$ cat config.mk
export PLATFORM = asap7
export DESIGN_NAME = control_fsm_mc
export DESIGN_NICKNAME = d
export VERILOG_FILES = /design/src/rtl/mips_ctrl_pkg.sv /design/src/rtl/cycle_counter.sv /design/src/rtl/control_fsm_mc.sv
export SDC_FILE = /design/constraint.sdc
export NUM_CORES = 1
export LEC_CHECK = 0
export ABC_AREA = 1
export BUFFER_PORTS_ARGS = -buffer_cell BUFx2_ASAP7_75t_R
export CORE_UTILIZATION = 45
export CORNER = WC
export CTS_CLUSTER_DIAMETER = 15
export DETAILED_ROUTE_END_ITERATION = 7
export GPL_ROUTABILITY_DRIVEN = 0
export GPL_TIMING_DRIVEN = 0
export HOLD_SLACK_MARGIN = 5.0
export PLACE_DENSITY = 0.68
export SYNTH_ARGS = -nofsm -noshare
export SYNTH_HDL_FRONTEND = slang
export SYNTH_HIERARCHICAL = 1
export SYNTH_MINIMUM_KEEP_SIZE = 0
export SYNTH_SLANG_ARGS = --single-unit
$ cat constraint.sdc
# times in ps, capacitances in fF
create_clock -name clk -period 1480 [get_ports clk]
set_input_delay 222 -clock clk [delete_from_list [all_inputs] [get_ports clk]]
set_output_delay 222 -clock clk [all_outputs]
set_load 1 [all_outputs]
$ cat src/rtl/mips_ctrl_pkg.sv
// Shared encodings for the multicycle MIPS control FSM: opcodes, functs, states and
// datapath select codes.
package mips_ctrl_pkg;

    localparam logic [5:0] OpRtype = 6'h00;
    localparam logic [5:0] OpJ     = 6'h02;
    localparam logic [5:0] OpJal   = 6'h03;
    localparam logic [5:0] OpBeq   = 6'h04;
    localparam logic [5:0] OpBne   = 6'h05;
    localparam logic [5:0] OpAddi  = 6'h08;
    localparam logic [5:0] OpAddiu = 6'h09;
    localparam logic [5:0] OpLw    = 6'h23;
    localparam logic [5:0] OpSw    = 6'h2B;

    localparam logic [5:0] FnJr   = 6'h08;
    localparam logic [5:0] FnMult = 6'h18;
    localparam logic [5:0] FnDiv  = 6'h1A;
    localparam logic [5:0] FnAdd  = 6'h20;
    localparam logic [5:0] FnSub  = 6'h22;
    localparam logic [5:0] FnAnd  = 6'h24;

    typedef enum logic [4:0] {
        StRst = 5'd0, StFetch, StFetchWr, StDecode, StExecR, StExecI, StWb,
        StMemAddr, StMemRd, StMemWb, StMemWr, StBranch, StJump, StJr,
        StMult, StDiv, StExc, StExcVec
    } state_e;

    localparam logic [2:0] AluAdd = 3'b000;
    localparam logic [2:0] AluSub = 3'b001;
    localparam logic [2:0] AluAnd = 3'b010;

    localparam logic [2:0] PcSrcAlu    = 3'b000;
    localparam logic [2:0] PcSrcAluOut = 3'b001;
    localparam logic [2:0] PcSrcJump   = 3'b010;
    localparam logic [2:0] PcSrcReg    = 3'b011;
    localparam logic [2:0] PcSrcVec    = 3'b100;

    localparam logic [2:0] IordPc     = 3'b000;
    localparam logic [2:0] IordAluOut = 3'b001;

    localparam logic [2:0] RegDstRt = 3'b000;
    localparam logic [2:0] RegDstRd = 3'b001;
    localparam logic [2:0] RegDstRa = 3'b010;

    localparam logic [2:0] MemToRegAlu = 3'b000;
    localparam logic [2:0] MemToRegMem = 3'b001;
    localparam logic [2:0] MemToRegPc  = 3'b010;

    typedef enum logic [1:0] {
        ExcIllegal  = 2'b00,
        ExcOverflow = 2'b01,
        ExcDivZero  = 2'b10
    } exc_cause_e;

    // addiu and unsigned forms never trap on overflow.
    function automatic logic ovf_trap(input logic [5:0] op, input logic [5:0] funct);
        return (op == OpAddi) || (op == OpRtype && (funct == FnAdd || funct == FnSub));
    endfunction

endpackage

$ cat src/rtl/cycle_counter.sv
// 6-bit load/decrement counter; done_o is high while the count is zero.
module cycle_counter (
    input  logic       clk_i,
    input  logic       rst_ni,
    input  logic       load_i,
    input  logic [5:0] load_val_i,
    input  logic       dec_i,
    output logic       done_o
);

    logic [5:0] count_d, count_q;

    always_comb begin
        count_d = count_q;
        if (load_i) begin
            count_d = load_val_i;
        end else if (dec_i && count_q != 6'd0) begin
            count_d = count_q - 6'd1;
        end
    end

    always_ff @(posedge clk_i or negedge rst_ni) begin
        if (!rst_ni) begin
            count_q <= 6'd0;
        end else begin
            count_q <= count_d;
        end
    end

    assign done_o = (count_q == 6'd0);

endmodule

$ cat src/rtl/control_fsm_mc.sv
// Multicycle MIPS control FSM with memory wait states, MULT/DIV stalls and a precise
// exception path (illegal opcode, overflow, divide-by-zero).
module control_fsm_mc
    import mips_ctrl_pkg::*;
#(
    parameter int unsigned MEM_WAIT    = 1,
    parameter int unsigned MULT_CYCLES = 32,
    parameter int unsigned DIV_CYCLES  = 32,
    parameter bit          EXC_ENABLE  = 1'b1
) (
    input  logic       clk,
    input  logic       reset,
    input  logic [5:0] op,
    input  logic [5:0] funct,
    input  logic       zero,
    input  logic       overflow,
    input  logic       div_zero,
    output logic       RegWrite,
    output logic       IrWrite,
    output logic       PcWrite,
    output logic       PcWriteCond,
    output logic       MemRead,
    output logic       MemWrite,
    output logic       EpcWrite,
    output logic       AluOutWrite,
    output logic       MultControl,
    output logic       DivControl,
    output logic [1:0] AluSrcA,
    output logic [1:0] AluSrcB,
    output logic [2:0] AluOp,
    output logic [2:0] PcSource,
    output logic [2:0] Iord,
    output logic [2:0] RegDst,
    output logic [2:0] MemToReg,
    output logic [1:0] ExcCause,
    output logic [4:0] state_o
);

    state_e     state_d, state_q;
    logic [1:0] cause_d, cause_q;
    exc_cause_e exc_next;
    logic       cnt_load, cnt_done;
    logic [5:0] cnt_val;
    logic       is_rtype;

    // Branch polarity is resolved in the datapath: PC enable = PcWrite | (PcWriteCond & taken).
    logic unused_zero;
    assign unused_zero = zero;

    assign is_rtype = (op == OpRtype);

    always_comb begin
        state_d  = state_q;
        cause_d  = cause_q;
        exc_next = ExcIllegal;
        case (state_q)
            StRst:     state_d = StFetch;
            StFetch:   if (cnt_done) state_d = StFetchWr;
            StFetchWr: state_d = StDecode;
            StDecode: begin
                case (op)
                    OpRtype: begin
                        case (funct)
                            FnAdd, FnSub, FnAnd: state_d = StExecR;
                            FnMult:              state_d = StMult;
                            FnJr:                state_d = StJr;
                            FnDiv: begin
                                if (div_zero && EXC_ENABLE) begin
                                    state_d  = StExc;
                                    exc_next = ExcDivZero;
                                end else begin
                                    state_d = StDiv;
                                end
                            end
                            default: state_d = EXC_ENABLE ? StExc : StFetch;
                        endcase
                    end
                    OpAddi, OpAddiu: state_d = StExecI;
                    OpLw, OpSw:      state_d = StMemAddr;
                    OpBeq, OpBne:    state_d = StBranch;
                    OpJ, OpJal:      state_d = StJump;
                    default:         state_d = EXC_ENABLE ? StExc : StFetch;
                endcase
            end
            StExecR, StExecI: begin
                if (EXC_ENABLE && overflow && ovf_trap(op, funct)) begin
                    state_d  = StExc;
                    exc_next = ExcOverflow;
                end else begin
                    state_d = StWb;
                end
            end
            StWb:      state_d = StFetch;
            StMemAddr: state_d = (op == OpSw) ? StMemWr : StMemRd;
            StMemRd:   if (cnt_done) state_d = StMemWb;
            StMemWb:   state_d = StFetch;
            StMemWr:   state_d = StFetch;
            StBranch:  state_d = StFetch;
            StJump:    state_d = StFetch;
            StJr:      state_d = StFetch;
            StMult:    if (cnt_done) state_d = StFetch;
            StDiv:     if (cnt_done) state_d = StFetch;
            StExc:     state_d = StExcVec;
            StExcVec:  state_d = StFetch;
            default:   state_d = StRst;
        endcase
        if (state_d == StExc && state_q != StExc) begin
            cause_d = exc_next;
        end
    end

    // Counter reloads on every state change, so a stalling state lasts load value + 1 cycles.
    assign cnt_load = (state_d != state_q);

    always_comb begin
        case (state_d)
            StFetch, StMemRd: cnt_val = 6'(MEM_WAIT);
            StMult:           cnt_val = 6'(MULT_CYCLES - 1);
            StDiv:            cnt_val = 6'(DIV_CYCLES - 1);
            default:          cnt_val = 6'd0;
        endcase
    end

    cycle_counter u_cycle_counter (
        .clk_i      (clk),
        .rst_ni     (reset),
        .load_i     (cnt_load),
        .load_val_i (cnt_val),
        .dec_i      (!cnt_load),
        .done_o     (cnt_done)
    );

    always_ff @(posedge clk or negedge reset) begin
        if (!reset) begin
            state_q <= StRst;
            cause_q <= 2'b00;
        end else begin
            state_q <= state_d;
            cause_q <= cause_d;
        end
    end

    always_comb begin
        RegWrite    = 1'b0;
        IrWrite     = 1'b0;
        PcWrite     = 1'b0;
        PcWriteCond = 1'b0;
        MemRead     = 1'b0;
        MemWrite    = 1'b0;
        EpcWrite    = 1'b0;
        AluOutWrite = 1'b0;
        MultControl = 1'b0;
        DivControl  = 1'b0;
        AluSrcA     = 2'b00;
        AluSrcB     = 2'b00;
        AluOp       = AluAdd;
        PcSource    = PcSrcAlu;
        Iord        = IordPc;
        RegDst      = RegDstRt;
        MemToReg    = MemToRegAlu;
        case (state_q)
            StFetch: MemRead = 1'b1;
            StFetchWr: begin
                IrWrite = 1'b1;
                PcWrite = 1'b1;
                AluSrcB = 2'b01;
            end
            StDecode: begin
                AluOutWrite = 1'b1;
                AluSrcB     = 2'b11;
            end
            StExecR: begin
                AluSrcA     = 2'b01;
                AluOutWrite = 1'b1;
                case (funct)
                    FnSub:   AluOp = AluSub;
                    FnAnd:   AluOp = AluAnd;
                    default: AluOp = AluAdd;
                endcase
            end
            StExecI: begin
                AluSrcA     = 2'b01;
                AluSrcB     = 2'b10;
                AluOutWrite = 1'b1;
            end
            StWb: begin
                RegWrite = 1'b1;
                RegDst   = is_rtype ? RegDstRd : RegDstRt;
            end
            StMemAddr: begin
                AluOutWrite = 1'b1;
                AluSrcA     = 2'b01;
                AluSrcB     = 2'b10;
            end
            StMemRd: begin
                MemRead = 1'b1;
                Iord    = IordAluOut;
            end
            StMemWb: begin
                RegWrite = 1'b1;
                MemToReg = MemToRegMem;
            end
            StMemWr: begin
                MemWrite = 1'b1;
                Iord     = IordAluOut;
            end
            StBranch: begin
                AluSrcA     = 2'b01;
                AluOp       = AluSub;
                PcWriteCond = 1'b1;
                PcSource    = PcSrcAluOut;
            end
            StJump: begin
                PcWrite  = 1'b1;
                PcSource = PcSrcJump;
                if (op == OpJal) begin
                    RegWrite = 1'b1;
                    RegDst   = RegDstRa;
                    MemToReg = MemToRegPc;
                end
            end
            StJr: begin
                PcWrite  = 1'b1;
                PcSource = PcSrcReg;
            end
            StMult: MultControl = 1'b1;
            StDiv:  DivControl  = 1'b1;
            StExc: begin
                EpcWrite = 1'b1;
                AluSrcB  = 2'b01;
                AluOp    = AluSub;
            end
            StExcVec: begin
                PcWrite  = 1'b1;
                PcSource = PcSrcVec;
            end
            default: ;
        endcase
    end

    assign ExcCause = cause_q;
    assign state_o  = state_q;

endmodule

# Word-level counts from Yosys, hierarchy flattened
# Index checks and enable logic that the tools add are counted.
dict set report word_totals {
  out_inout_bits 36
  wordCells 111
  inputBits 17
  regBits 13
}
dict set report op_classes {
  add_sub_neg 1
  n_mux 38
  eq_ne 38
  n_reduce_logical 31
}
# op n
set op_table {}
lappend op_table {{equality test 5 x 4 -> 1 bit (second input constant)} 11}
lappend op_table {{one-hot mux 5 bit (9 select lines)} 1}
lappend op_table {{equality test 6 bit (second input constant)} 5}
lappend op_table {{OR reduction 2 bit} 14}
lappend op_table {{2-to-1 mux 5 bit} 5}
lappend op_table {{one-hot mux 5 bit (5 select lines)} 1}
lappend op_table {{equality test 5 x 3 -> 1 bit (second input constant)} 4}
lappend op_table {{one-hot mux 2 bit (2 select lines)} 5}
lappend op_table {{one-hot mux 5 bit (4 select lines)} 1}
lappend op_table {{equality test 6 x 4 -> 1 bit (second input constant)} 3}
lappend op_table {{equality test 5 bit (second input constant)} 3}
lappend op_table {{2-to-1 mux 1 bit} 14}
lappend op_table {{equality test 6 x 2 -> 1 bit (second input constant)} 2}
lappend op_table {{equality test 6 x 3 -> 1 bit (second input constant)} 2}
lappend op_table {{equality test 6 x 5 -> 1 bit (second input constant)} 2}
lappend op_table {{zero test 6 bit} 2}
lappend op_table {{2-to-1 mux 6 bit} 2}
lappend op_table {{one-hot mux 3 bit (4 select lines)} 1}
lappend op_table {{OR reduction 4 bit} 3}
lappend op_table {{equality test 5 x 1 -> 1 bit (second input constant)} 2}
lappend op_table {{equality test 5 x 2 -> 1 bit (second input constant)} 2}
lappend op_table {{2-to-1 mux 2 bit} 5}
lappend op_table {{one-hot mux 5 bit (2 select lines)} 1}
lappend op_table {{OR reduction 8 bit} 1}
lappend op_table {{other kinds (12)} 16}

# Depth between registers and ports, before layout
# Gate-level depths: netlist of the first run.
dict set report depth {
  ltp_word 12
  ltp_mapped 17
  ltp_nobuf 16
}

# Modules after synthesis
# Netlist of the first run, hierarchy kept.
# mod area_per_inst_um2 seq_area_each_um2 instances cells_each
set by_module_without_submodules {}
lappend by_module_without_submodules {control_fsm_mc 28.504 2.654 1 266}
lappend by_module_without_submodules {cycle_counter 6.853 2.274 1 52}

# Worst setup path before layout of the first run
# No wires, ideal clock.
dict set report synth_path {
  path_type {in2reg}
  from {input funct[3]}
  to {register u_cycle_counter.count_q[5]}
  arrival_ps 674.5
  setup_ps 36.3
  n_path_buf 1
  required_time_ps 1443.7
  setup_slack_ps 769.2
  stages 16
  cell_sequence {INVx1 > NOR2x2 > NAND2x1 > AOI211x1 > AND2x2 > OAI21x1 > NAND2x2 > OAI21x1 > INVx1 > NOR2x1 > NAND2x2 > BUFx2 > INVx2 > NOR2x1 > AO21x1 > AOI21x1}
}
dict set report synth_between {
  word_cells_on_any_way 20
  classes_between {7 x eq/ne; 5 x mux; 8 x reduce/logical}
}
# element line_no
set synth_rtl {}
lappend synth_rtl {{start, declared} control_fsm_mc.sv:14} ;# input logic [5:0] funct,
lappend synth_rtl {{equality test 6 bit} control_fsm_mc.sv:63} ;# case (funct)
lappend synth_rtl {{OR reduction 3 bit} control_fsm_mc.sv:63}
lappend synth_rtl {{one-hot mux 5 bit (4 select lines) *} control_fsm_mc.sv:63}
lappend synth_rtl {{one-hot mux 5 bit (5 select lines) *} control_fsm_mc.sv:61} ;# case (op)
lappend synth_rtl {{one-hot mux 5 bit (9 select lines) *} control_fsm_mc.sv:56} ;# case (state_q)
lappend synth_rtl {{named net state_d[3]} control_fsm_mc.sv:39} ;# state_e state_d, state_q;
lappend synth_rtl {{inequality test 5 bit *} control_fsm_mc.sv:113} ;# assign cnt_load = (state_d != state_q);
lappend synth_rtl {{named net cnt_load} control_fsm_mc.sv:42} ;# logic cnt_load, cnt_done;
lappend synth_rtl {{zero test 1 bit} control_fsm_mc.sv:129} ;# .dec_i (!cnt_load),
lappend synth_rtl {{logical AND 1 bit} cycle_counter.sv:17} ;# end else if (dec_i && count_q != 6'd0) begin
lappend synth_rtl {{nonzero test 2 bit (no source line)} n/a}
lappend synth_rtl {{end signal, assigned} cycle_counter.sv:26} ;# count_q <= count_d;
lappend synth_rtl {{end, declared} cycle_counter.sv:11} ;# logic [5:0] count_d, count_q;
# Mark *: on every way through the listed nets, which the timed path passes. The rest lies on a longest branch.
# A chain may end at the register's enable or synchronous reset.

# Final worst setup path of the first run
dict set report layout_path {
  from {input op[4]}
  to {register u_cycle_counter.count_q[1]}
}
dict set report layout_between {
  elab_chain_cells 10
  word_cells_on_any_way 32
  classes_between {13 x eq/ne; 6 x mux; 13 x reduce/logical}
}
# element line_no
set layout_rtl {}
lappend layout_rtl {{start, declared} control_fsm_mc.sv:13} ;# input logic [5:0] op,
lappend layout_rtl {{branches (longest 5 deep; another with equality test 6 x 2 -> 1 bit)} n/a}
lappend layout_rtl {{one-hot mux 5 bit (9 select lines) *} control_fsm_mc.sv:56}
lappend layout_rtl {{inequality test 5 bit *} control_fsm_mc.sv:113}
lappend layout_rtl {{named net cnt_load} control_fsm_mc.sv:42}
lappend layout_rtl {{zero test 1 bit} control_fsm_mc.sv:129}
lappend layout_rtl {{logical AND 1 bit} cycle_counter.sv:17}
lappend layout_rtl {{nonzero test 2 bit (no source line)} n/a}
# Mark *: on every way through the listed nets, which the timed path passes.

==> results of run 1 <==
per-stage QoR:
step	util	setup slack (ps)	hold WS (ps)
after floorplan	-	769	93.9
after global placement	0.542	692	96.7
after detailed placement	0.542	684	97.5
after CTS	0.548	756	96.4
after global routing	0.548	732	101
final	0.548	757	96.9
kinds of logic after synthesis:
family,after synthesis,synth area share
compound gates,62,0.198
xor+xnor,4,0.0186
buf+inv,75,0.132
flops,13,0.139
other cells,3,0.00371
simple gates,161,0.508
worst reg2reg max path, stage by stage (launching register included):
cell	delay, ps
DFFASRHQNx1	127
NAND2x2	57
NOR3x1	63
NOR2x1	40
INVx1	30
NAND2x1	40
NOR2x1	32
INVx1	28
OAI21x1	21
NOR2x1	25
NAND2x2	15
BUFx2	43
INVx2	44
NOR2x1	25
AO21x1	38
AOI21x1	19
synth_stat cells, types with 8 or more instances:
master        n  area, um^2
NAND2x2      13        1.90
OAI21x1      25        2.92
AOI21x1      20        2.33
NOR2x2       13        1.90
DFFASRHQNx1  13        4.93
NOR2x1       44        3.85
AND2x2       10       0.875
BUFx2         8       0.583
AO21x1       12        1.05
NAND2x1      43        3.76
NAND3x1      15        2.41
INVx1        48        2.10
worst max-delay path by stage:
stage,endpoint,slack (ps),from,cells after the start
global placement,u_cycle_counter/count_q[1],692,op[4],16
global route,u_cycle_counter/count_q[0],732,op[4],16
detailed placement,u_cycle_counter/count_q[0],684,op[4],16
CTS,u_cycle_counter/count_q[0],756,op[4],16
finish,u_cycle_counter/count_q[1],757,op[4],16
floorplan,u_cycle_counter/count_q[5],769,funct[3],16
power by group through the flow:
stage          clock network (mW)  registers, mW  logic (mW)
6_report                  0.00650         0.0128      0.0867
5_1_grt                   0.00691         0.0129      0.0916
4_1_cts                   0.00671         0.0128      0.0874
3_5_place_dp                    0         0.0130      0.0872
3_3_place_gp                    0         0.0129      0.0866
2_1_floorplan                   0         0.0128      0.0766
cell usage in the layout, fill, tap and decap left out, types with 15 or more instances in the layout:
cell,instances
AOI21x1,20
NOR2x1,44
NAND3x1,15
NAND2x1,43
INVx1,48
BUFx2,56
OAI21x1,25
flip-flops by register name (all words and copies together), names as in the netlist:
register	cells
u_cycle_counter/count_q	6
ExcCause	2
state_o	5
per-layer routing:
layer  wire (um)  global-route usage  vias to the layer above
M7             0                   0                        -
M6             0                   0                        0
M5            18              0.0142                        0
M4            43              0.0171                       32
M3           316               0.136                      108
M2           263               0.164                     1308
M1             -                   -                     1093
final cells by class:
class,count,share of cell area
Inverter,61,0.0745
Timing Repair Buffer,45,0.0787
Buffer,14,0.0378
Multi-Input combinational cell,227,0.615
Tie cell,20,0.0210
Tap cell,64,0.0448
Sequential cell,13,0.118
Clock buffer,4,0.0101
==> results.json, run 1 <==
{
  "fin_skew_ps": 4.63,
  "diodes": 0,
  "setup-tns-final_ps": 0,
  "power_density_nw_per_um2": 2540,
  "cpPeakStageDelay_ps": 50,
  "fin_cells": 448,
  "cts_setup_buffers": 0,
  "synthFlopType": "DFFASRHQNx1",
  "p_leak_nw": 507,
  "io_pins": 53,
  "die_h_um": 10.9,
  "pwr-share-seq": 0.121,
  "slew_violations": 0,
  "setup_violations": 0,
  "wl_per_cell_um": 1.43,
  "hpwl_um": 582,
  "ir_drop_mv": 0.817,
  "syn_to_final_growth_pct": 17.9,
  "grt_start_max_net_pins": 14,
  "rsz0062_at_grt": "false",
  "r2r_end": "u_cycle_counter/count_q[5]",
  "drive_gt1_frac": 0.315,
  "drc": 0,
  "die_x_um": 10.9,
  "startpoint_type": "input pin",
  "tightestPinTransition_ps": 132,
  "ys_seq_elements": 13,
  "synth_area_per_cell_um2": 0.111,
  "drtIter0Drc": 26,
  "io_buffers": 45,
  "fill_cells": 464,
  "min_to": "u_cycle_counter/count_q[1]",
  "grt_pass1_wl_um": 1090,
  "cts_resized": 0,
  "cp-end-kind": "flop",
  "holdBufCountCts": 0,
  "outcome": "complete, no violations",
  "routed_wl_um": 642,
  "gr-total-overflow": 0,
  "cp_top_family": "simple AND/OR/NAND/NOR gates",
  "final.min_clock_period_ps": 723,
  "final-hold-violation-count": 0,
  "clk_pin_slew_ps": 37,
  "place_area_um2": 41.2,
  "drtPass1Iterations": 3,
  "cp_max_fo": 9,
  "timing.rr.start": "u_cycle_counter/count_q[0]",
  "cp.arrival_ps": 752,
  "cts_made_buffers": 3,
  "cp_slowest_cell": "NOR2x2",
  "hold_depth": 1,
  "die_area_um2": 118,
  "switching_share": 0.538,
  "final_nets": 402,
  "hold_start": "u_cycle_counter/count_q[1]",
  "ant_nets": 0,
  "seq_area_frac_synth": 0.139,
  "cts_tree": "built",
  "stdcell_area_um2": 41.7,
  "core-area_um2": 76.0,
  "syn_area_um2": 35.4,
  "synth_warnings": 33,
  "clk_latency_ps": 62,
  "fin_crit_sh": 0.489,
  "htreeDepth": 1,
  "crit_type": "input pin to flop",
  "reg2reg_slack_ps": 806,
  "multi_input_area_um2": 25.6,
  "vias_per_cell": 5.67,
  "cp.required_ps": 1508,
  "dp_cells": 444,
  "row_count": 32,
  "maxCapViolations": 0,
  "grt_usage": 0.0684,
  "synthArstFlopShare": 1.00,
  "register_area_um2": 4.93,
  "grt_pass1_vias": 2418,
  "clkPwrFrac": 0.061,
  "internal_power_uw": 48.4,
  "vias": 2541,
  "synth_cell_types": 33,
  "cp_common_cell": "OAI21x1",
  "max_freq_mhz": 1380,
  "worst-path-buf-inv": 4,
  "power_frac_comb": 0.818,
  "slew_headroom": 0.586,
  "cp_cell_sequence": "BUFx2 > NOR2x1 > NAND3x1 > NOR2x2 > INVx2 > AOI21x1 > OAI21x1 > AOI21x1 > OAI21x1 > NOR2x1 > NAND2x2 > BUFx2 > INVx2 > OAI21x1 > NAND2x1 > OAI21x1",
  "synth_cells": 318,
  "cts-root-buf": "BUFx2",
  "initial_core_util": 0.465,
  "ff2ff_path_depth": 15,
  "total_power_uw": 106,
  "clock_sinks": 13,
  "p_sw_uw": 57.1,
  "hp-class": "flop to flop",
  "clockBufferDepth": 2
}
(Power assumes the default switching activity.)
==> inputs of run 2 (changes only) <==
--- a/config.mk
+++ b/config.mk
@@ -5,7 +5,7 @@
 export SDC_FILE = /design/constraint.sdc
 export NUM_CORES = 1
 export LEC_CHECK = 0
-export ABC_AREA = 1
+export ABC_AREA = 0
 export BUFFER_PORTS_ARGS = -buffer_cell BUFx2_ASAP7_75t_R
 export CORE_UTILIZATION = 45
 export CORNER = WC
@@ -14,7 +14,7 @@
 export GPL_ROUTABILITY_DRIVEN = 0
 export GPL_TIMING_DRIVEN = 0
 export HOLD_SLACK_MARGIN = 5.0
-export PLACE_DENSITY = 0.68
+export PLACE_DENSITY = 0.71
 export SYNTH_ARGS = -nofsm -noshare
 export SYNTH_HDL_FRONTEND = slang
 export SYNTH_HIERARCHICAL = 1
==> constraint.sdc (replaced) <==
# times in ps, capacitances in fF
create_clock -name clk -period 710 [get_ports clk]
set_input_delay 106.5 -clock clk [delete_from_list [all_inputs] [get_ports clk]]
set_output_delay 106.5 -clock clk [all_outputs]
set_load 1 [all_outputs]
==> run 2 against run 1 <==
Net effect: flip-flop and latch count did not move; hold slack got worse by 54 ps; total power rose by 80%; area after synthesis fell by 29%; critical path depth fell by 2; die area fell by 24%; cell count fell by 21%; combinational power rose by 75%; largest cell class unchanged.
==> results.json, run 2 <==
{
  "tightestPinTransition_ps": 106,
  "final.min_clock_period_ps": 698,
  "ys_top_cells_by_area": "DFFASRHQNx1 (20%), AND3x1 (8.3%), AND2x2 (6.2%), BUFx2 (5.5%), INVx1 (4.2%)",
  "vias": 2385,
  "cts_tree": "built",
  "register_area_um2": 4.93,
  "hp-class": "input pin to async pin",
  "fin_crit_sh": 0.984,
  "clockBufferDepth": 2,
  "mostFrequentLayoutCell": "BUFx2",
  "htreeDepth": 1,
  "yosys-top-cells-count": "AND3x1 (24), INVx1 (24), BUFx2 (19), AND2x2 (18), DFFASRHQNx1 (13)",
  "setup-tns-final_ps": 0,
  "synth_top_area_share": 0.195,
  "die_x_um": 9.49,
  "multi_input_area_um2": 17.1,
  "slew_headroom": 0.667,
  "hold_ws_ps": 43.3,
  "cts-root-buf": "BUFx2",
  "synthArstFlopShare": 1.00,
  "grt_pass1_vias": 2133,
  "grt_start_max_net_pins": 14,
  "slew_violations": 0,
  "regMostFlops": "u_cycle_counter/count_q",
  "drtIter0Drc": 44,
  "startpoint_type": "flop",
  "maxCapViolations": 0,
  "grt_pass1_wl_um": 948,
  "cp.required_ps": 745,
  "seq_area_frac_synth": 0.195,
  "row_count": 27,
  "utilization": 0.592,
  "ys_seq_elements": 13,
  "hpwl_um": 468,
  "drtPass1Iterations": 4,
  "p_leak_nw": 402,
  "clk_latency_ps": 62,
  "synth_cells": 224,
  "top_usage_layer": "M2",
  "synth_cell_types": 43,
  "synthFlopType": "DFFASRHQNx1",
  "crit_type": "flop to flop",
  "cp.arrival_ps": 733,
  "cp-end-kind": "flop",
  "m4_usage": 0.0193,
  "final-hold-violation-count": 0,
  "final_nets": 316,
  "grt_usage": 0.0796,
  "synth_area_per_cell_um2": 0.113,
  "drc": 0,
  "yosys.area.top_type": "DFFASRHQNx1",
  "die_h_um": 9.49,
  "cpPeakStageDelay_ps": 106,
  "vias_per_cell": 6.78,
  "fin_skew_ps": 4.75,
  "clk_pin_slew_ps": 38,
  "holdBufCountCts": 0,
  "core-area_um2": 54.3,
  "die_area_um2": 90.1,
  "io_buffers": 44,
  "ant_nets": 0,
  "globalRoutem2Util": 0.178,
  "syn_area_um2": 25.3,
  "syn_to_final_growth_pct": 27.3,
  "setup_violations": 0,
  "routed_wl_um": 594,
  "fill_cells": 331,
  "initial_core_util": 0.465,
  "synth_warnings": 33,
  "layout_common_cells": "BUFx2 (74), INVx1 (23), AND3x1 (23), AND2x2 (17)",
  "use_m3": 0.161,
  "power_density_nw_per_um2": 5930,
  "wl_per_cell_um": 1.69,
  "largest_register_ffs": 6,
  "outcome": "complete, no violations",
  "cp_slowest_cell": "DFFASRHQNx1",
  "cts_made_buffers": 3,
  "cp_cell_sequence": "AND2x4 > NAND3x2 > INVx2 > AND3x1 > OA21x2 > OR4x1 > OR3x1 > BUFx6f > XNOR2x2 > AND3x1 > BUFx6f > AND4x2 > OA211x2 > OA31x2",
  "clock_sinks": 13,
  "drive_gt1_frac": 0.480,
  "io_pins": 53,
  "diodes": 0,
  "max_freq_mhz": 1430,
  "ir_drop_mv": 1.28,
  "gr-total-overflow": 0,
  "cp_max_fo": 8
}
## run 2: cells by family after synthesis
logic type,synth area share
other,0.00519
AO/OA/AOI/OAI,0.259
flip-flops,0.195
AND/OR/NAND/NOR,0.379
XOR/XNOR,0.0254
buffers and inverters,0.137
## run 2: final timing paths
path / cells after the start / from / to / slack (ps)
setup / recovery: 14 / u_cycle_counter/count_q[0] / u_cycle_counter/count_q[3] / 12
hold / removal: 1 / reset / u_cycle_counter/count_q[1] / 43
setup reg to reg: 14 / u_cycle_counter/count_q[0] / u_cycle_counter/count_q[3] / 12
hold reg to reg: 2 / ExcCause[1] / ExcCause[1] / 102
max in group asynchronous: 1 / reset / state_o[0] / 640
min in group clk: 2 / ExcCause[1] / ExcCause[1] / 102
## run 2: area by class of cell
cell class | count | share of cell area
clock buffer | 4 | 0.00907
tie | 20 | 0.0272
inverter | 28 | 0.0403
timing repair buffer | 53 | 0.121
tap | 54 | 0.0490
buffer | 26 | 0.0698
sequential | 13 | 0.153
multi-input combinational | 154 | 0.531
## run 2: layer usage
| layer | share of wire | routed length (um) |
|---|---|---|
| M4 | 0.10 | 60 |
| M3 | 0.50 | 295 |
| M5 | 0.044 | 26 |
| M6 | 0 | 0 |
| M2 | 0.36 | 211 |
| M7 | 0 | 0 |
## run 2: power breakdown
part           internal, mW  total (mW)  switching [mW]
Combinational        0.0793       0.152          0.0726
Clock               0.00444      0.0101         0.00563
Sequential           0.0227      0.0285         0.00574
Total                 0.107       0.191          0.0839
## run 2: repair_timing
item                                    in CTS  in global routing
gates resized for setup                      0                  8
setup buffers                                5                  4
pin swaps                                    0                  1
endpoints found under the setup margin       3                  3
hold endpoints to repair                     0                  0
## run 2: worst max-delay path, delay by kind of cell, from the launching register on
| kind | cells | cell delay, ps |
|---|---|---|
| simple gates | 7 | 309 |
| compound gates | 3 | 115 |
| xor+xnor | 1 | 46 |
| buf+inv | 3 | 91 |
| flops | 1 | 106 |
## run 2: metrics by stage
stage | total power, mW | cell area (um^2) | worst slack [ps] | instances
global route | 0.198 | 32.2 | -3.47 | 352
detailed placement | 0.171 | 30.8 | -44.2 | 339
global placement | 0.170 | 30.8 | -40.9 | 339
floorplan | 0.149 | 26.0 | 5.09 | 241
finish | 0.191 | 32.2 | 11.7 | 352
CTS | 0.183 | 31.5 | 2.64 | 348
==> inputs of run 3 (changes only) <==
--- a/config.mk
+++ b/config.mk
@@ -7,14 +7,12 @@
 export LEC_CHECK = 0
 export ABC_AREA = 0
 export BUFFER_PORTS_ARGS = -buffer_cell BUFx2_ASAP7_75t_R
-export CORE_UTILIZATION = 45
+export CORE_UTILIZATION = 25
 export CORNER = WC
 export CTS_CLUSTER_DIAMETER = 15
 export DETAILED_ROUTE_END_ITERATION = 7
-export GPL_ROUTABILITY_DRIVEN = 0
 export GPL_TIMING_DRIVEN = 0
 export HOLD_SLACK_MARGIN = 5.0
-export PLACE_DENSITY = 0.71
 export SYNTH_ARGS = -nofsm -noshare
 export SYNTH_HDL_FRONTEND = slang
 export SYNTH_HIERARCHICAL = 1
==> constraint.sdc (replaced) <==
# times in ps, capacitances in fF
create_clock -name clk -period 710 [get_ports clk]
set_input_delay 106.5 -clock clk [delete_from_list [all_inputs] [get_ports clk]]
set_output_delay 106.5 -clock clk [all_outputs]
set_load 0.5 [all_outputs]
==> run 3 against run 2 <==
Net effect: total power grew 0.73%; cell count is 6.0% higher; non-clock buffer count grew 3; first-iteration DRC count fell by 27%; combinational power is essentially flat; via count up 0.38%.
==> results.json, run 3 (synthesis gave the netlist of run 2 again) <==
{
  "fill_cells": 504,
  "slew_violations": 0,
  "drive_gt1_frac": 0.485,
  "total_power_uw": 192,
  "timing.rr.start": "state_o[2]",
  "io_pins": 53,
  "die_x_um": 12.1,
  "ff2ff_path_depth": 12,
  "largest_register_ffs": 6,
  "final.min_clock_period_ps": 698,
  "power_density_nw_per_um2": 5840,
  "cp_max_fo": 8,
  "internal_power_uw": 109,
  "routed_wl_um": 641,
  "ir_drop_mv": 1.08,
  "place_ws_ps": -46.8,
  "diodes": 0,
  "clk_pin_slew_ps": 38,
  "fin_skew_ps": 4.57,
  "reg2reg_slack_ps": 12,
  "clk_latency_ps": 63,
  "maxCapViolations": 0,
  "grt_pass1_wl_um": 974,
  "grt_start_max_net_pins": 14,
  "tightestPinTransition_ps": 107,
  "drtIter0Drc": 32,
  "regMostFlops": "u_cycle_counter/count_q",
  "fin_cells": 373,
  "setup_violations": 0,
  "hp-class": "input pin to async pin",
  "core-area_um2": 97.1,
  "final_nets": 319,
  "grt_usage": 0.0504,
  "initial_core_util": 0.260,
  "slew_headroom": 0.665,
  "startpoint_type": "flop",
  "max_freq_mhz": 1430,
  "outcome": "complete, no violations",
  "drc": 0,
  "die_area_um2": 145,
  "die_h_um": 12.1,
  "cts_tree": "built",
  "multi_input_area_um2": 17.0,
  "gp_congestion": 0.523,
  "drtPass1Iterations": 2,
  "vias_per_cell": 6.42,
  "wl_per_cell_um": 1.72,
  "cp.required_ps": 746,
  "holdBufCountCts": 0,
  "ant_nets": 0,
  "cp.arrival_ps": 735,
  "cts-root-buf": "BUFx2",
  "pwr-share-seq": 0.148,
  "syn_to_final_growth_pct": 30.2,
  "p_sw_uw": 82.9,
  "clkPwrFrac": 0.053,
  "cp-end-kind": "flop",
  "mostFrequentLayoutCell": "BUFx2",
  "row_count": 36,
  "grt_pass1_vias": 2058,
  "finalWorstSetupSlack_ps": 11.6,
  "dp_cells": 357,
  "cts_made_buffers": 3,
  "layout_common_cells": "BUFx2 (78), INVx1 (23), AND3x1 (23), AND2x2 (17)",
  "vias": 2394,
  "hpwl_um": 508,
  "r2r_end": "u_cycle_counter/count_q[3]",
  "clockBufferDepth": 2,
  "final-hold-violation-count": 0,
  "io_buffers": 44,
  "fin_crit_sh": 0.984,
  "power_frac_comb": 0.800,
  "p_leak_nw": 406,
  "htreeDepth": 1,
  "crit_type": "flop to flop",
  "switching_share": 0.431,
  "register_area_um2": 4.93,
  "gr-total-overflow": 0,
  "clock_sinks": 13
}
-- run 3: cell types whose count changed in the layout (fill, tap and decap cells not counted), sizes merged --
cell  before  now
BUF       83   86
-- run 3: power groups by stage --
| stage | clock network [mW] | registers, mW | logic (mW) |
|---|---|---|---|
| global placement | 0 | 0.0304 | 0.139 |
| finish | 0.0101 | 0.0284 | 0.154 |
| global route | 0.0110 | 0.0288 | 0.160 |
| CTS | 0.0103 | 0.0279 | 0.145 |
| detailed placement | 0 | 0.0306 | 0.140 |
| floorplan | 0 | 0.0293 | 0.118 |
-- run 3: timing repair --
| action | 4_1_cts | 5_1_grt |
|---|---|---|
| setup buffers | 5 | 7 |
| resized for setup | 0 | 8 |
| endpoints found under the setup margin | 3 | 3 |
| pin swaps | 0 | 1 |
| gates cloned | 0 | 0 |
-- run 3: routing by layer --
layer,vias to the layer above,track usage,wire length (um)
M7,-,0,0
M6,0,0,0
M1,931,-,-
M4,34,0.0114,42
M5,0,0.0191,25
M2,1302,0.112,247
M3,127,0.102,325
-- run 3: final cells by class --
| cell class | count | area share |
|---|---|---|
| Multi-Input combinational cell | 154 | 0.517 |
| Sequential cell | 13 | 0.150 |
| Timing Repair Buffer | 56 | 0.124 |
| Buffer | 26 | 0.0700 |
| Tap cell | 72 | 0.0638 |
| Inverter | 28 | 0.0394 |
| Tie cell | 20 | 0.0266 |
| Clock buffer | 4 | 0.00886 |
-- run 3: worst max path at each step --
stage	start	endpoint	cells after the start
floorplan	u_cycle_counter/count_q[0]	u_cycle_counter/count_q[3]	14
global placement	op[5]	u_cycle_counter/count_q[3]	13
detailed placement	op[5]	u_cycle_counter/count_q[3]	13
CTS	state_o[1]	u_cycle_counter/count_q[3]	13
global route	u_cycle_counter/count_q[2]	u_cycle_counter/count_q[3]	13
finish	state_o[2]	u_cycle_counter/count_q[3]	12
-- run 3: stage by stage --
step / instance area [um^2] / TNS (ps) / util / hold WS, ps
after global placement: 31.3 / -117 / 0.323 / 103
after global routing: 32.9 / -4.38 / 0.339 / 40.6
after CTS: 32.0 / 0 / 0.329 / 42.2
final: 32.9 / 0 / 0.339 / 43.4
after detailed placement: 31.3 / -119 / 0.323 / 105
after floorplan: 26.0 / 0 / - / 78.3
-- run 3: worst max-delay path: stages, from the launching register on --
cell and delay, ps:
DFFASRHQNx1 120, AND2x2 61, AND5x1 75, OA31x2 46
AO221x1 29, BUFx3 30, OR2x2 26, AND5x1 69
AND3x1 46, BUFx6f 32, AND4x2 56, OA211x2 43
OA31x2 38
